### config.mk
export PLATFORM = ihp-sg13g2
export DESIGN_NAME = r_burst_arbiter_flat
export DESIGN_NICKNAME = d
export VERILOG_FILES = /design/src/rtl/r_arb_pkg.sv /design/src/rtl/r_if.sv /design/src/rtl/rr_pick.sv /design/src/rtl/r_burst_arbiter.sv /design/src/flat_wrapper.sv
export SDC_FILE = /design/constraint.sdc
export NUM_CORES = 1
export LEC_CHECK = 0
export ABC_AREA = 1
export ABC_CLOCK_PERIOD_IN_PS = 1500
export BUFFER_PORTS_ARGS = -buffer_cell sg13g2_buf_2
export CORE_MARGIN = 25
export CORE_UTILIZATION = 33
export DETAILED_ROUTE_END_ITERATION = 7
export PLACE_DENSITY = 0.95
export SYNTH_ARGS = -nofsm -noshare
export SYNTH_HDL_FRONTEND = slang
export SYNTH_SLANG_ARGS = --single-unit
### constraint.sdc
create_clock -name clk -period 1.5 [get_ports clk]
set_input_delay 0.3 -clock clk [delete_from_list [all_inputs] [get_ports clk]]
set_output_delay 0.3 -clock clk [all_outputs]
set_load 0.01 [all_outputs]
### src/rtl/r_arb_pkg.sv
// Shared types and helpers for the burst-granular R-channel arbiter.
// Optional feature macro: R_ARB_SRC_TAG_EN (source index prepended to r_out.id).
package r_arb_pkg;

    // Arbiter FSM: IDLE picks a winner, LOCKED holds it until its RLAST beat.
    typedef enum logic [0:0] {
        ARB_IDLE   = 1'b0,
        ARB_LOCKED = 1'b1
    } arb_state_t;

    // Width of a source index; never narrower than one bit.
    function automatic int src_idx_w(input int n);
        return (n > 1) ? $clog2(n) : 1;
    endfunction

endpackage

### src/rtl/r_if.sv
// AXI-style R channel bundle.
// valid/ready: a beat transfers on a cycle where valid and ready are both
// high; the sender holds id/data/resp/last stable while valid is high and
// ready is low.
interface r_if #(
    parameter int ID_W   = 4,
    parameter int DATA_W = 64,
    parameter int RESP_W = 2
);
    logic              valid;
    logic              ready;
    logic [ID_W-1:0]   id;
    logic [DATA_W-1:0] data;
    logic [RESP_W-1:0] resp;
    logic              last;

    modport sender   (output valid, id, data, resp, last, input  ready);
    modport receiver (input  valid, id, data, resp, last, output ready);
endinterface

### src/rtl/rr_pick.sv
// Combinational round-robin first-one finder: returns the first asserted
// request at or above ptr, wrapping modulo NUM_SRC.
module rr_pick
    import r_arb_pkg::*;
#(
    parameter  int NUM_SRC = 4,
    localparam int SRC_W   = src_idx_w(NUM_SRC)
) (
    input  logic [NUM_SRC-1:0] req,
    input  logic [SRC_W-1:0]   ptr,
    output logic [SRC_W-1:0]   idx,
    output logic               any
);

    logic [SRC_W-1:0] cand;

    // Scan from ptr upward; the first hit wins and later hits are masked by any.
    always_comb begin
        idx  = '0;
        any  = 1'b0;
        cand = '0;
        for (int i = 0; i < NUM_SRC; i++) begin
            cand = SRC_W'((int'(ptr) + i) % NUM_SRC);
            if (req[cand] & ~any) begin
                idx = cand;
                any = 1'b1;
            end
        end
    end

endmodule

### src/rtl/r_burst_arbiter.sv
// Burst-granular round-robin arbiter sharing one R return path among
// NUM_SRC beat sources. A grant is held until the granted source's RLAST
// beat transfers, so bursts never interleave; one IDLE bubble per burst.
// Optional feature macro: R_ARB_SRC_TAG_EN -- r_out.id = {gnt_q, src_id}.
module r_burst_arbiter
    import r_arb_pkg::*;
#(
    parameter  int NUM_SRC    = 4,
    parameter  int ID_WIDTH   = 4,
    parameter  int DATA_WIDTH = 64,
    parameter  int RESP_WIDTH = 2,
    localparam int SRC_W      = src_idx_w(NUM_SRC)
) (
    input  logic                           clk,
    input  logic                           rst,
    input  logic [NUM_SRC-1:0]             src_valid,
    output logic [NUM_SRC-1:0]             src_ready,
    input  logic [NUM_SRC*ID_WIDTH-1:0]    src_id,
    input  logic [NUM_SRC*DATA_WIDTH-1:0]  src_data,
    input  logic [NUM_SRC*RESP_WIDTH-1:0]  src_resp,
    input  logic [NUM_SRC-1:0]             src_last,
    r_if.sender                            r_out,
    output logic                           busy,
    output logic [SRC_W-1:0]               grant_idx
);

    arb_state_t       state_q, state_d;
    logic [SRC_W-1:0] gnt_q, gnt_d;
    logic [SRC_W-1:0] rr_ptr_q, rr_ptr_d;
    logic [SRC_W-1:0] pick_idx;
    logic             pick_any;
    logic             out_valid;

    logic [ID_WIDTH-1:0]   id_arr   [NUM_SRC];
    logic [DATA_WIDTH-1:0] data_arr [NUM_SRC];
    logic [RESP_WIDTH-1:0] resp_arr [NUM_SRC];

    // Unpack the flat per-source buses into indexable arrays for the beat mux.
    for (genvar k = 0; k < NUM_SRC; k++) begin : g_unpack
        assign id_arr[k]   = src_id[k*ID_WIDTH +: ID_WIDTH];
        assign data_arr[k] = src_data[k*DATA_WIDTH +: DATA_WIDTH];
        assign resp_arr[k] = src_resp[k*RESP_WIDTH +: RESP_WIDTH];
    end

    rr_pick #(.NUM_SRC(NUM_SRC)) u_pick (
        .req (src_valid),
        .ptr (rr_ptr_q),
        .idx (pick_idx),
        .any (pick_any)
    );

    // State, grant and round-robin pointer registers.
    always_ff @(posedge clk or posedge rst) begin
        if (rst) begin
            state_q  <= ARB_IDLE;
            gnt_q    <= '0;
            rr_ptr_q <= '0;
        end else begin
            state_q  <= state_d;
            gnt_q    <= gnt_d;
            rr_ptr_q <= rr_ptr_d;
        end
    end

    // Next-state, grant hand-off and per-source ready generation.
    always_comb begin
        state_d   = state_q;
        gnt_d     = gnt_q;
        rr_ptr_d  = rr_ptr_q;
        src_ready = '0;
        out_valid = 1'b0;
        case (state_q)
            ARB_IDLE: begin
                if (pick_any) begin
                    gnt_d   = pick_idx;
                    state_d = ARB_LOCKED;
                end
            end
            ARB_LOCKED: begin
                out_valid        = src_valid[gnt_q];
                src_ready[gnt_q] = r_out.ready;
                // Release only on the RLAST transfer; next winner is picked in IDLE.
                if (out_valid & r_out.ready & src_last[gnt_q]) begin
                    rr_ptr_d = (gnt_q == SRC_W'(NUM_SRC - 1)) ? '0 : gnt_q + SRC_W'(1);
                    state_d  = ARB_IDLE;
                end
            end
            default: begin
                state_d = ARB_IDLE;
            end
        endcase
    end

    assign r_out.valid = out_valid;
    assign r_out.data  = data_arr[gnt_q];
    assign r_out.resp  = resp_arr[gnt_q];
    assign r_out.last  = src_last[gnt_q];
`ifdef R_ARB_SRC_TAG_EN
    assign r_out.id    = {gnt_q, id_arr[gnt_q]};
`else
    assign r_out.id    = id_arr[gnt_q];
`endif

    assign busy      = (state_q == ARB_LOCKED);
    assign grant_idx = gnt_q;

endmodule

### src/flat_wrapper.sv
// flat-port wrapper written by rule: the top's interface ports become plain ports
module r_burst_arbiter_flat import r_arb_pkg::*;
#(
    parameter  int NUM_SRC    = 4,
    parameter  int ID_WIDTH   = 4,
    parameter  int DATA_WIDTH = 64,
    parameter  int RESP_WIDTH = 2,
    localparam int SRC_W      = src_idx_w(NUM_SRC)
)
  (clk, rst, src_valid, src_ready, src_id, src_data, src_resp, src_last, busy, grant_idx, r_out_valid, r_out_id, r_out_data, r_out_resp, r_out_last, r_out_ready);
  r_if #(.ID_W((ID_WIDTH)), .DATA_W(DATA_WIDTH), .RESP_W(RESP_WIDTH)) r_out_i ();
  input  logic clk;
  input  logic rst;
  input  logic [NUM_SRC-1:0] src_valid;
  output logic [NUM_SRC-1:0] src_ready;
  input  logic [NUM_SRC*ID_WIDTH-1:0] src_id;
  input  logic [NUM_SRC*DATA_WIDTH-1:0] src_data;
  input  logic [NUM_SRC*RESP_WIDTH-1:0] src_resp;
  input  logic [NUM_SRC-1:0] src_last;
  output logic busy;
  output logic [SRC_W-1:0] grant_idx;
  output wire logic [$bits(r_out_i.valid)-1:0] r_out_valid;
  output wire logic [$bits(r_out_i.id)-1:0] r_out_id;
  output wire logic [$bits(r_out_i.data)-1:0] r_out_data;
  output wire logic [$bits(r_out_i.resp)-1:0] r_out_resp;
  output wire logic [$bits(r_out_i.last)-1:0] r_out_last;
  input wire logic [$bits(r_out_i.ready)-1:0] r_out_ready;
  assign r_out_valid = r_out_i.valid;
  assign r_out_id = r_out_i.id;
  assign r_out_data = r_out_i.data;
  assign r_out_resp = r_out_i.resp;
  assign r_out_last = r_out_i.last;
  assign r_out_i.ready = r_out_ready;
  r_burst_arbiter #(.NUM_SRC(NUM_SRC), .ID_WIDTH(ID_WIDTH), .DATA_WIDTH(DATA_WIDTH), .RESP_WIDTH(RESP_WIDTH)) u_core (.clk(clk), .rst(rst), .src_valid(src_valid), .src_ready(src_ready), .src_id(src_id), .src_data(src_data), .src_resp(src_resp), .src_last(src_last), .r_out(r_out_i), .busy(busy), .grant_idx(grant_idx));
endmodule
Word-level counts from Yosys, hierarchy flattened
Index checks and enable logic that the tools add are counted.

word-level totals
  flip-flop bits (word level) = 5
  output and inout port bits = 79
  word-level logic and storage cells = 66

operators by class
  $add $sub $neg = 4
  magnitude comparators = 7
  equal/unequal tests = 1
  mux-type cells = 37
  bitwise logic cells = 11
  reduce and logical (&&, ||, !) cells = 3

operator list
  kind                 number
  $bmux 64 s2          1
  $mux 64              2
  $lt 2x3->1 const B   5
  $mux 1               14
  $mux 2               7
  $bmux 1 s2           6
  $mux 4               3
  $bmux 4 s2           1
  $and 1x1->1          5
  $add 2x1->2 const B  2
  $add 2x2->2 const B  2
  $and 4x4->4          1
  $bmux 2 s2           1
  $not 1->1            4
  $reduce_and 2->1     2
  $ge 3x3->1 const B   1
  $not 2->3            1
  $demux 1 s2          1
  $eq 2x2->1 const B   1
  $ge 2x1->1 const B   1
  $pmux 1 s2           1
  $logic_and 1x1->1    1

Longest topological paths before layout
Gate-level depths: netlist of the first run.

  depth after elaboration = 14
  gate-level depth with buffers = 10
  depth with buffers taken out = 10

By module
A second synthesis of the first run with hierarchy kept.

unflattened totals
  cell total of the unflattened synthesis = 341
  area, all modules = 3429.3 um^2

by module, submodules not included
  module           instances  cells each  area each (um^2)
  r_burst_arbiter  1          290         2934.0
  rr_pick          1          51          495.3

Worst setup path after synthesis of the first run
No wires, ideal clock.

  kind = reg2out
  start point = register u_core.gnt_q[0], in the netlist u_core.grant_idx[0]
  end point = output port r_out_data[0]
  arrival = 770 ps
  setup slack = 430 ps
  stages on the path, launching flop included = 6
  path buffers = 1
  path through = dfrbpq_1 nand2_1 inv_2 buf_1 a22oi_1 nand2_1

on the way
  cells in the longest elaborated chain, start to end = 4

ends and longest elaborated chain
  element                                     line                   source
  start: declaration                          r_burst_arbiter.sv:28  logic [SRC_W-1:0] gnt_q, gnt_d;
  start signal: assignment                    r_burst_arbiter.sv:60  gnt_q <= gnt_d;
  $not 2->3 (implied by the code)             r_burst_arbiter.sv:95  assign r_out.data = data_arr[gnt_q];
  $bmux 64 s2                                 r_burst_arbiter.sv:95
  $mux 64 (implied by the code) (2 in a row)  r_burst_arbiter.sv:95
  end: declaration                            flat_wrapper.sv:24     output wire logic [$bits(r_out_i.data)-1:0] r_out_data;

Every way passes these cells. The select of a mux whose other input is x is not followed.

Worst setup path after layout of the first run
  start point = register u_core.gnt_q[0], in the netlist u_core.grant_idx[0]
  end point = output port r_out_data[28]

Same word-level chain as after synthesis.

==> summary.txt, run 1 <==
STA
  • Final setup viols: 0
  • Final worst path period share: a little over nine tenths
  • Slew @ Worst Pin: 0.178 ns
  • Final worst slack: about 0.075 ns
  • Final setup TNS: 0 ns
  • Max Transition Viols Final: 0
  • Max-fanout violation count: 0
  • FMAX: 702 MHz
  • Final hold vios: 0
  • Layout Skew: slightly above 0.003 ns
  • RSZ-0062 raised after global routing: false
  • Crit path time final: about 1.4 ns
  • Slew Limit Headroom: between 90% and 100%

Run
  • MaxCap Viol Count: 0

Placement
  • Worst slack, placed: between 0.08 and 0.09 ns
  • DP Wirelength: approximately 26000 um
  • Dpl cell area: 0.00696 mm^2
  • PortBufs: ~370
  • Placer Congestion: between 0.8 and 0.9

GRT
  • Overflow after GRT: 0
  • Global-route wire length before repair: ~37000 um
  • Total global routing track utilization: around 16%
  • Largest net degree at the start of global routing: 9
  • Initial antenna violation count: 0
  • Vias in the first global route: approximately 4000

Layout
  • Area growth, synth to finish: 113%
  • Share of post-route cells with drive strength above 1: between 50% and 60%
  • Final instance area: 0.00705 mm^2
  • Final-stage net count: 1042
  • Ant. Diodes: 0

Setup path
  • CP Data Arrival Time: between 1 and 1.5 ns
  • Crit path max fanout: 7
  • Delay of the slowest cell on the worst path: between 0.2 and 0.25 ns
  • Crit start category: register
  • Worst EP required: 1.20 ns
  • CP dominant cell by count: buf_2
  • Crit Path Category: reg -> out
  • Worst-path cell chain: nand2_2, inv_2, buf_1, buf_2, a22oi_1, nand2_1, buf_2
  • Slowest CP cell: dfrbpq_2
  • CP endpoint kind: output port
  • Critical path origin: u_core.grant_idx[0]
  • Worst r2r src: u_core.rr_ptr_q[0]

Worst hold path
  • HP Class: reg -> reg
  • Worst Hold Launch: u_core.grant_idx[0]

Floorplan
  • Die W: 150 um
  • Num ports: 370
  • Initial core utilization: ~34%
  • Row Count: 26
  • Taps Inserted: 0
  • Core area: 0.00977 mm^2
  • Die Y: ~150 um
  • Die ar.: around 0.023 mm^2

Clocking
  • Worst skew pair latency: ~0.16 ns
  • CTS Sinks: 5
  • Root buffer cell: buf_4
  • Reg clk slew, reported paths: approximately 0.03 ns
  • CTS tree: done
  • TritonCTS Buffers: 3
  • H-tree depth: 1
  • CTS Buffer Depth: 2

Drt
  • Total routed wirelength: ~28000 um
  • Drt pass-1 iters: 4
  • # DRC: 0
  • Metal2 WL: roughly 13000 um
  • ANT nets after route: 0
  • Vias: 4685
  • Metal4 Wirelength: roughly 2900 um
  • Initial DRC Count: 441
  • Metal3 WL post-DR: between 10000 and 15000 um
  • Routed len/inst: 38.0 um
  • Vias per inst: 6.25

Power and ir drop
  • Switching power: ~0.0026 W
  • Clock power frac: under 10%
  • Worst vdd ir: 16400 uV
  • P_leak: 229 nW
  • Sequential power share: 7.1%
  • Comb power frac: approximately nine tenths
  • Switching part of the total: 54.0%
  • Internal power: between 0.002 and 0.0025 W
  • Pwr dens: 672 mW/mm^2
  • Total power: about 0.0047 W

Synth
  • Area fraction of the dominant cell type after synthesis: a little under half
  • Net count after synthesis: about 640
  • Cell taking the most area after synthesis: a22oi_1
  • Flops & latches, synth: 5
  • YS chip area: about 0.0033 mm^2
  • Commonest cells in the synthesized netlist: 142 x a22oi_1, 116 x nand2_1, 28 x buf_1
  • Sequential share of the synthesized area: between 7 and 8%
  • Synth cell types: 18
  • Top_reg_cell synth: dfrbpq_1
  • Syn avg cell area: 9.58 um^2
  • Synth Instances: 346
  • YS warnings: 1
  • Cell Area, Synth: around 0.0033 mm^2
  • Area contributors post-synth: a22oi_1 47%, nand2_1 25%, dfrbpq_1 7.4%
  • Most frequent cell after synthesis: a22oi_1

Status
  • Status: finished, final reports clean
## cell usage in the layout, fill, tap and decap left out, drive strengths merged
cell type	synthesis	layout
buf	32	435
a21oi	1	1
xor2	1	1
a22oi	142	142
inv	14	15
nand3	3	3
nor2b	3	3
nor3	2	2
nor2	20	20
xnor2	1	1
nand2	118	118
o21ai	4	4
dfrbpq	5	5
## power by group through the flow
stage               Sequential, W  Combinational (W)  Clock (W)
floorplan                0.000319            0.00202          0
global placement         0.000325            0.00400          0
detailed placement       0.000332            0.00416          0
CTS                      0.000335            0.00419   0.000113
global route             0.000348            0.00461   0.000121
finish                   0.000338            0.00429   0.000111
## registers in the layout, summed over array words and instances (netlist names)
register          flops
u_core.busy           1
u_core.rr_ptr_q       2
u_core.grant_idx      2
## path summary, 6_finish.rpt
check | endpoint | slack [ns] | cells after the start
setup / recovery | r_out_data[28] | 0.08 | 7
hold / removal | u_core.rr_ptr_q[0] | 0.36 | 1
setup reg to reg | u_core.grant_idx[1] | 0.28 | 10
hold reg to reg | u_core.rr_ptr_q[0] | 0.36 | 1
max in group asynchronous | u_core.grant_idx[1] | 1.04 | 2
min in group asynchronous | u_core.busy | 0.44 | 2
## metrics by stage
| stage | instances | hold slack, ns | utilization, % |
|---|---|---|---|
| after floorplan | 346 | 0.326 | - |
| after detailed placement | 744 | 0.343 | 71.3 |
| after global routing | 750 | 0.367 | 72.2 |
| after CTS | 750 | 0.355 | 72.0 |
| final | 750 | 0.357 | 72.2 |
| after global placement | 741 | 0.327 | 71.1 |
## per-layer routing
metal / GRT usage [%] / share of wire [%] / vias to the layer above
Metal3: 24.2 / 44 / 398
Metal2: 38.6 / 45 / 2168
Metal4: 2.31 / 10 / 15
Metal5: 0.0972 / 0.42 / -
Metal1: - / - / 2104
## what timing repair did
action | CTS | global route
resized for setup | 3 | 11
setup endpoints to repair | 38 | 55
pin swaps | 1 | 0
setup buffers | 2 | 0
hold buffers | 0 | 0
## cell type report
cell class / count / area, um^2
sequential: 5 / 249
fill: 518 / 2710
clock buffer: 3 / 43.5
multi-input combinational: 295 / 2720
inverter: 14 / 85.3
timing repair buffer: 432 / 3950
clock inverter: 1 / 5.44
## logic make-up after synthesis
group,share of synthesized area (%)
buf+inv,10.7
simple gates,33.1
xor+xnor,0.877
compound gates,47.9
flops,7.40
## critical path: cells and delay by family (launching register included)
family | cells | cell delay [ns]
and+or+nand+nor | 2 | 0.16
DFF | 1 | 0.23
buffers and inverters | 4 | 0.50
AOI/OAI and AO/OA | 1 | 0.07
No activity file was read; power rests on OpenSTA's default activity.
==> run 2, diff against run 1 <==
CORE_MARGIN = not set   (was 25)
==> run 2 against run 1 <==
First-iteration DRC count increased by 1.6%. Clock skew decreased by 0.0010 ns. Sequential share of layout area about the same. Global-route usage increased by 1.7 points. Fmax increased by 0.72%. Largest cell class unchanged. Die area decreased by 19%. Clock-buffer cell count unchanged. Critical path depth unchanged. Hold slack got worse by 0.013 ns. Critical path type unchanged.
==> summary.txt, run 2 (synthesis gave the netlist of run 1 again) <==
STA
  • Fin Hold WS: between 0.3 and 0.4 ns
  • Final hold vios: 0
  • Crit path time final: approximately 1.4 ns
  • Max-fanout violation count: 0
  • Final worst path period share: between 90% and 100%
  • Final setup viols: 0
  • Final setup TNS: 0 ns
  • Slew Limit Headroom: a little over 90%
  • FMAX: about 700 MHz
  • RSZ-0062 raised after global routing: false
  • Max Transition Viols Final: 0
  • Layout Skew: between 0.002 and 0.0025 ns
  • Slew @ Worst Pin: between 0.15 and 0.2 ns

Clocking
  • CTS tree: done
  • CTS Buffer Depth: 2
  • Worst skew pair latency: about 0.16 ns
  • Root buffer cell: buf_4
  • H-tree depth: 1
  • CTS Sinks: 5
  • TritonCTS Buffers: 3
  • Hold buffers post-CTS: 0
  • Reg clk slew, reported paths: ~0.030 ns

Status
  • Status: finished, final reports clean

Floorplan
  • Core area: about 0.0098 mm^2
  • Die Y: ~140 um
  • Row Count: 26
  • Initial core utilization: ~34%
  • Num ports: between 300 and 400
  • Die ar.: approximately 0.018 mm^2
  • Taps Inserted: 0
  • Die W: approximately 140 um

Layout
  • Area growth, synth to finish: 112%
  • Most frequent cells in the layout: 385 x buf_2, 142 x a22oi_1, 116 x nand2_1
  • Share of post-route cells with drive strength above 1: 55.0%
  • Commonest non-fill, non-tap cell in the layout: buf_2
  • Final-stage net count: around 1000
  • Ant. Diodes: 0

Drt
  • Vias per inst: 6.40
  • Metal2 WL: 11200 um
  • Metal4 Wirelength: around 3300 um
  • Routed len/inst: roughly 35 um
  • Metal3 WL post-DR: 11200 um
  • Vias: 4780
  • Total routed wirelength: 25800 um
  • Initial DRC Count: approximately 450
  • # DRC: 0
  • ANT nets after route: 0
  • Drt pass-1 iters: 5

Setup path
  • Slowest CP cell: dfrbpq_2
  • Critical path origin: u_core.grant_idx[0]
  • Worst-path cell chain: nand2_1, inv_2, buf_4, buf_2, a22oi_1, nand2_1, buf_2
  • Worst r2r src: u_core.rr_ptr_q[0]
  • Worst EP required: 1.20 ns
  • CP Data Arrival Time: 1.11 ns
  • Crit path max fanout: 8
  • R2R setup slack: a little over 0.3 ns
  • CP endpoint kind: output port
  • Crit Path Category: reg -> out
  • Crit start category: register
  • Delay of the slowest cell on the worst path: approximately 0.23 ns

GRT
  • Gr busiest metal: Metal2
  • Global-route wire length before repair: 34200 um
  • Metal4 global-route usage: 2.35%
  • Largest net degree at the start of global routing: 9
  • Metal2 Use GR: roughly 43%
  • Vias in the first global route: 4080
  • Initial antenna violation count: 0
  • Total global routing track utilization: 17.5%
  • Overflow after GRT: 0
  • Grt Metal3 use: between 20% and 30%

Power and ir drop
  • Internal power: approximately 0.0022 W
  • Worst vdd ir: about 12000 uV
  • P_leak: approximately 230 nW
  • Sequential power share: ~7.2%
  • Clock power frac: approximately 2.4%
  • Comb power frac: between 90% and 100%
  • Switching power: 0.00250 W
  • Pwr dens: between 600 and 700 mW/mm^2
  • Switching part of the total: between 50% and 60%

Placement
  • Placer Congestion: between 0.6 and 0.7
  • PortBufs: between 300 and 400
  • DP Wirelength: about 24000 um

Worst hold path
  • HP Class: reg -> reg
  • Worst Hold Launch: u_core.busy

Run
  • MaxCap Viol Count: 0
[run 2: cell count changes in the layout (fill, tap and decap cells not counted)]
cell	before	now
buf_2	387	385
buf_1	37	34
buf_4	5	7
nand2_2	3	2
nand2_1	115	116
[run 2: per-layer routing]
| metal | share of wire [%] | vias up |
|---|---|---|
| Metal1 | - | 2100 |
| Metal4 | 13 | 10 |
| Metal2 | 43 | 2184 |
| Metal3 | 44 | 486 |
| Metal5 | 0.32 | - |
[run 2: cell type report]
cell class / instances / area, um^2
Fill cell: 525 / 2770
Inverter: 14 / 85.3
Sequential cell: 5 / 249
Clock inverter: 1 / 5.44
Timing Repair Buffer: 429 / 3940
Multi-Input combinational cell: 295 / 2720
Clock buffer: 3 / 43.5
[run 2: path summary, 6_finish.rpt]
path | end | depth (start not counted)
hold / removal | u_core.busy | 2
setup reg to reg | u_core.grant_idx[1] | 10
max in group asynchronous | u_core.rr_ptr_q[1] | 2
min in group asynchronous | u_core.grant_idx[0] | 2
setup / recovery | r_out_data[62] | 7
hold reg to reg | u_core.busy | 2
[run 2: worst max-delay path, delay by kind of cell (launching register included)]
family / cells / cell delay, ns
buffers and inverters: 4 / 0.49
and+or+nand+nor: 2 / 0.16
DFF: 1 / 0.23
AOI/OAI and AO/OA: 1 / 0.08
[run 2: timing repair]
action / CTS / global route
pin swaps: 0 / 2
setup endpoints to repair: 14 / 64
gates resized for setup: 2 / 7
setup buffers: 0 / 3
[run 2: power by group through the flow]
stage	Sequential, W	Combinational, W	Clock (W)
detailed placement	0.000331	0.00408	0
global placement	0.000324	0.00395	0
floorplan	0.000319	0.00202	0
finish	0.000336	0.00421	0.000112
global route	0.000347	0.00452	0.000123
CTS	0.000332	0.00410	0.000115
[run 2: per-stage QoR]
| stage | std cells | instance area, um^2 | total power, W | setup slack, ns | util [%] |
|---|---|---|---|---|---|
| 6_report | 747 | 7040 | 0.00466 | 0.0857 | 71.7 |
| 2_1_floorplan | 346 | 3310 | 0.00234 | 0.430 | - |
| 3_3_place_gp | 740 | 6940 | 0.00428 | 0.233 | 70.8 |
| 5_1_grt | 747 | 7040 | 0.00499 | 0.00322 | 71.7 |
| 3_5_place_dp | 740 | 6940 | 0.00441 | 0.141 | 70.8 |
| 4_1_cts | 744 | 7000 | 0.00455 | 0.00902 | 71.3 |
==> run 3, diff against run 2 <==
==> constraint.sdc (replaced) <==
create_clock -name clk -period 1.5 [get_ports clk]
set_input_delay 0.375 -clock clk [delete_from_list [all_inputs] [get_ports clk]]
set_output_delay 0.375 -clock clk [all_outputs]
set_load 0.01 [all_outputs]
==> run 3 against run 2 <==
Hold slack hardly changed. Register-to-register slack better by 0.07 ns. Clock-buffer cell count stayed put. Non-clock buffer count is 3 higher. Fmax is 1.4% lower.
==> summary.txt, run 3 (synthesis gave the netlist of run 1 again) <==
Status
  • Status: finished, final reports clean

Floorplan
  • Core area: between 0.009 and 0.01 mm^2
  • Die Y: roughly 140 um
  • Initial core utilization: 33.8%
  • Row Count: 26
  • Num ports: 370
  • Die ar.: between 0.015 and 0.02 mm^2
  • Die W: about 140 um
  • Taps Inserted: 0

Power and ir drop
  • Worst vdd ir: roughly 15000 uV
  • Pwr dens: approximately 670 mW/mm^2
  • P_leak: roughly 230 nW
  • Total power: ~0.0048 W

Setup path
  • CP Data Arrival Time: 1.06 ns
  • Delay-heaviest family, CP: buffers and inverters
  • Worst-case reg-to-reg path depth: 10
  • CP endpoint kind: output port
  • Worst-path cell chain: inv_2, nor2_2, buf_2, buf_8, a22oi_1, nand2_1, buf_2
  • Delay of the slowest cell on the worst path: approximately 0.22 ns
  • WP buf/inv: 4
  • Crit Path Category: reg -> out
  • CP dominant cell by count: buf_2
  • Crit path max fanout: 8
  • Crit start category: register
  • Worst EP required: ~1.1 ns
  • Slowest CP cell: dfrbpq_2
  • Crit path depth: 7

STA
  • Slew Limit Headroom: between 90% and 100%
  • Slew @ Worst Pin: ~0.20 ns
  • Final setup viols: 0
  • Crit path time final: ~1.4 ns
  • Final setup TNS: 0 ns
  • Max-fanout violation count: 0
  • FMAX: roughly 700 MHz
  • Final hold vios: 0
  • Final worst path period share: a little over nine tenths
  • Layout Skew: 0.00131 ns
  • RSZ-0062 raised after global routing: true
  • Max Transition Viols Final: 0

Layout
  • Final-stage net count: 1042
  • # fillers: 511
  • Commonest non-fill, non-tap cell in the layout: buf_2
  • Non-filler cells, final: 750
  • Most frequent cells in the layout: 388 x buf_2, 142 x a22oi_1, 116 x nand2_1
  • Ant. Diodes: 0
  • Area growth, synth to finish: 115%
  • Share of post-route cells with drive strength above 1: between 50% and 60%

Clocking
  • CTS Buffer Depth: 2
  • CTS Sinks: 5
  • Reg clk slew, reported paths: around 0.030 ns
  • Root buffer cell: buf_4
  • H-tree depth: 1
  • TritonCTS Buffers: 3
  • Worst skew pair latency: about 0.16 ns
  • Hold buffers post-CTS: 0
  • CTS tree: done

Drt
  • # DRC: 0
  • Drt pass-1 iters: 5
  • Routed len/inst: 33.9 um
  • Vias per inst: slightly above 6
  • Initial DRC Count: between 300 and 400
  • ANT nets after route: 0
  • Vias: roughly 4600
  • Total routed wirelength: between 20000 and 30000 um

GRT
  • Overflow after GRT: 0
  • Total global routing track utilization: approximately 17%
  • Largest net degree at the start of global routing: 9
  • Global-route wire length before repair: ~34000 um
  • Vias in the first global route: 4095
  • Initial antenna violation count: 0

Placement
  • PortBufs: 369
  • DP Wirelength: approximately 23000 um
  • Placer Congestion: between 0.6 and 0.7
  • Cell Count Post-Placement: approximately 740

Run
  • MaxCap Viol Count: 0

Worst hold path
  • Hold path depth: 2
  • HP Class: reg -> reg
==> run 3: cell types whose count changed in the layout (fill, tap and decap cells not counted), sizes merged <==
cell,change
buf,+3
==> run 3: final timing paths <==
kind                                          start                   to  slack (ns)
worst min register to register          u_core.busy          u_core.busy        0.34
worst min-delay path                    u_core.busy          u_core.busy        0.34
worst max register to register   u_core.rr_ptr_q[0]  u_core.grant_idx[1]        0.38
min in group asynchronous                       rst  u_core.grant_idx[0]        0.51
worst max-delay path            u_core.grant_idx[1]       r_out_data[30]        0.07
max in group asynchronous                       rst   u_core.rr_ptr_q[0]        0.97
==> run 3: per-layer routing <==
layer | vias up | GRT usage (%) | wire [um]
Metal5 | - | 0.201 | 108
Metal3 | 387 | 26.2 | 11100
Metal1 | 2102 | - | -
Metal4 | 8 | 2.12 | 2640
Metal2 | 2113 | 43.5 | 11600
==> run 3: through the flow <==
step / hold slack (ns) / setup WS [ns] / util, % / area [um^2]
floorplan: 0.326 / 0.355 / - / 3310
global placement: 0.323 / 0.168 / 71.4 / 7010
detailed placement: 0.330 / 0.0956 / 71.4 / 7010
CTS: 0.343 / 0.00359 / 72.3 / 7100
global route: 0.382 / -0.00356 / 72.8 / 7140
finish: 0.345 / 0.0663 / 72.8 / 7140
==> run 3: what timing repair did <==
item                                    CTS  global route
setup buffers                             5             4
endpoints found under the setup margin   49            63
pin swaps                                 2             2
gates resized for setup                   3             8
==> run 3: power by group <==
| group | switching, W | internal, W | total [W] |
|---|---|---|---|
| clock network | 0.0000375 | 0.0000748 | 0.000112 |
| registers | 0.0000653 | 0.000267 | 0.000332 |
| logic | 0.00240 | 0.00195 | 0.00435 |
==> run 3: tightest hold or removal path: stages, from the launching register on <==
cell and delay, ns:
dfrbpq_1 0.20, nor2_1 0.07, a21oi_1 0.04
==> run 3: cell type report <==
type	count	area, um^2	share of cell area [%]
clock inverters	1	5.44	0.0762
inverters	14	88.9	1.24
clock buffers	3	43.5	0.610
repair buffers	432	4040	56.6
flip-flops and latches	5	249	3.48
multi-input cells	295	2720	38.0
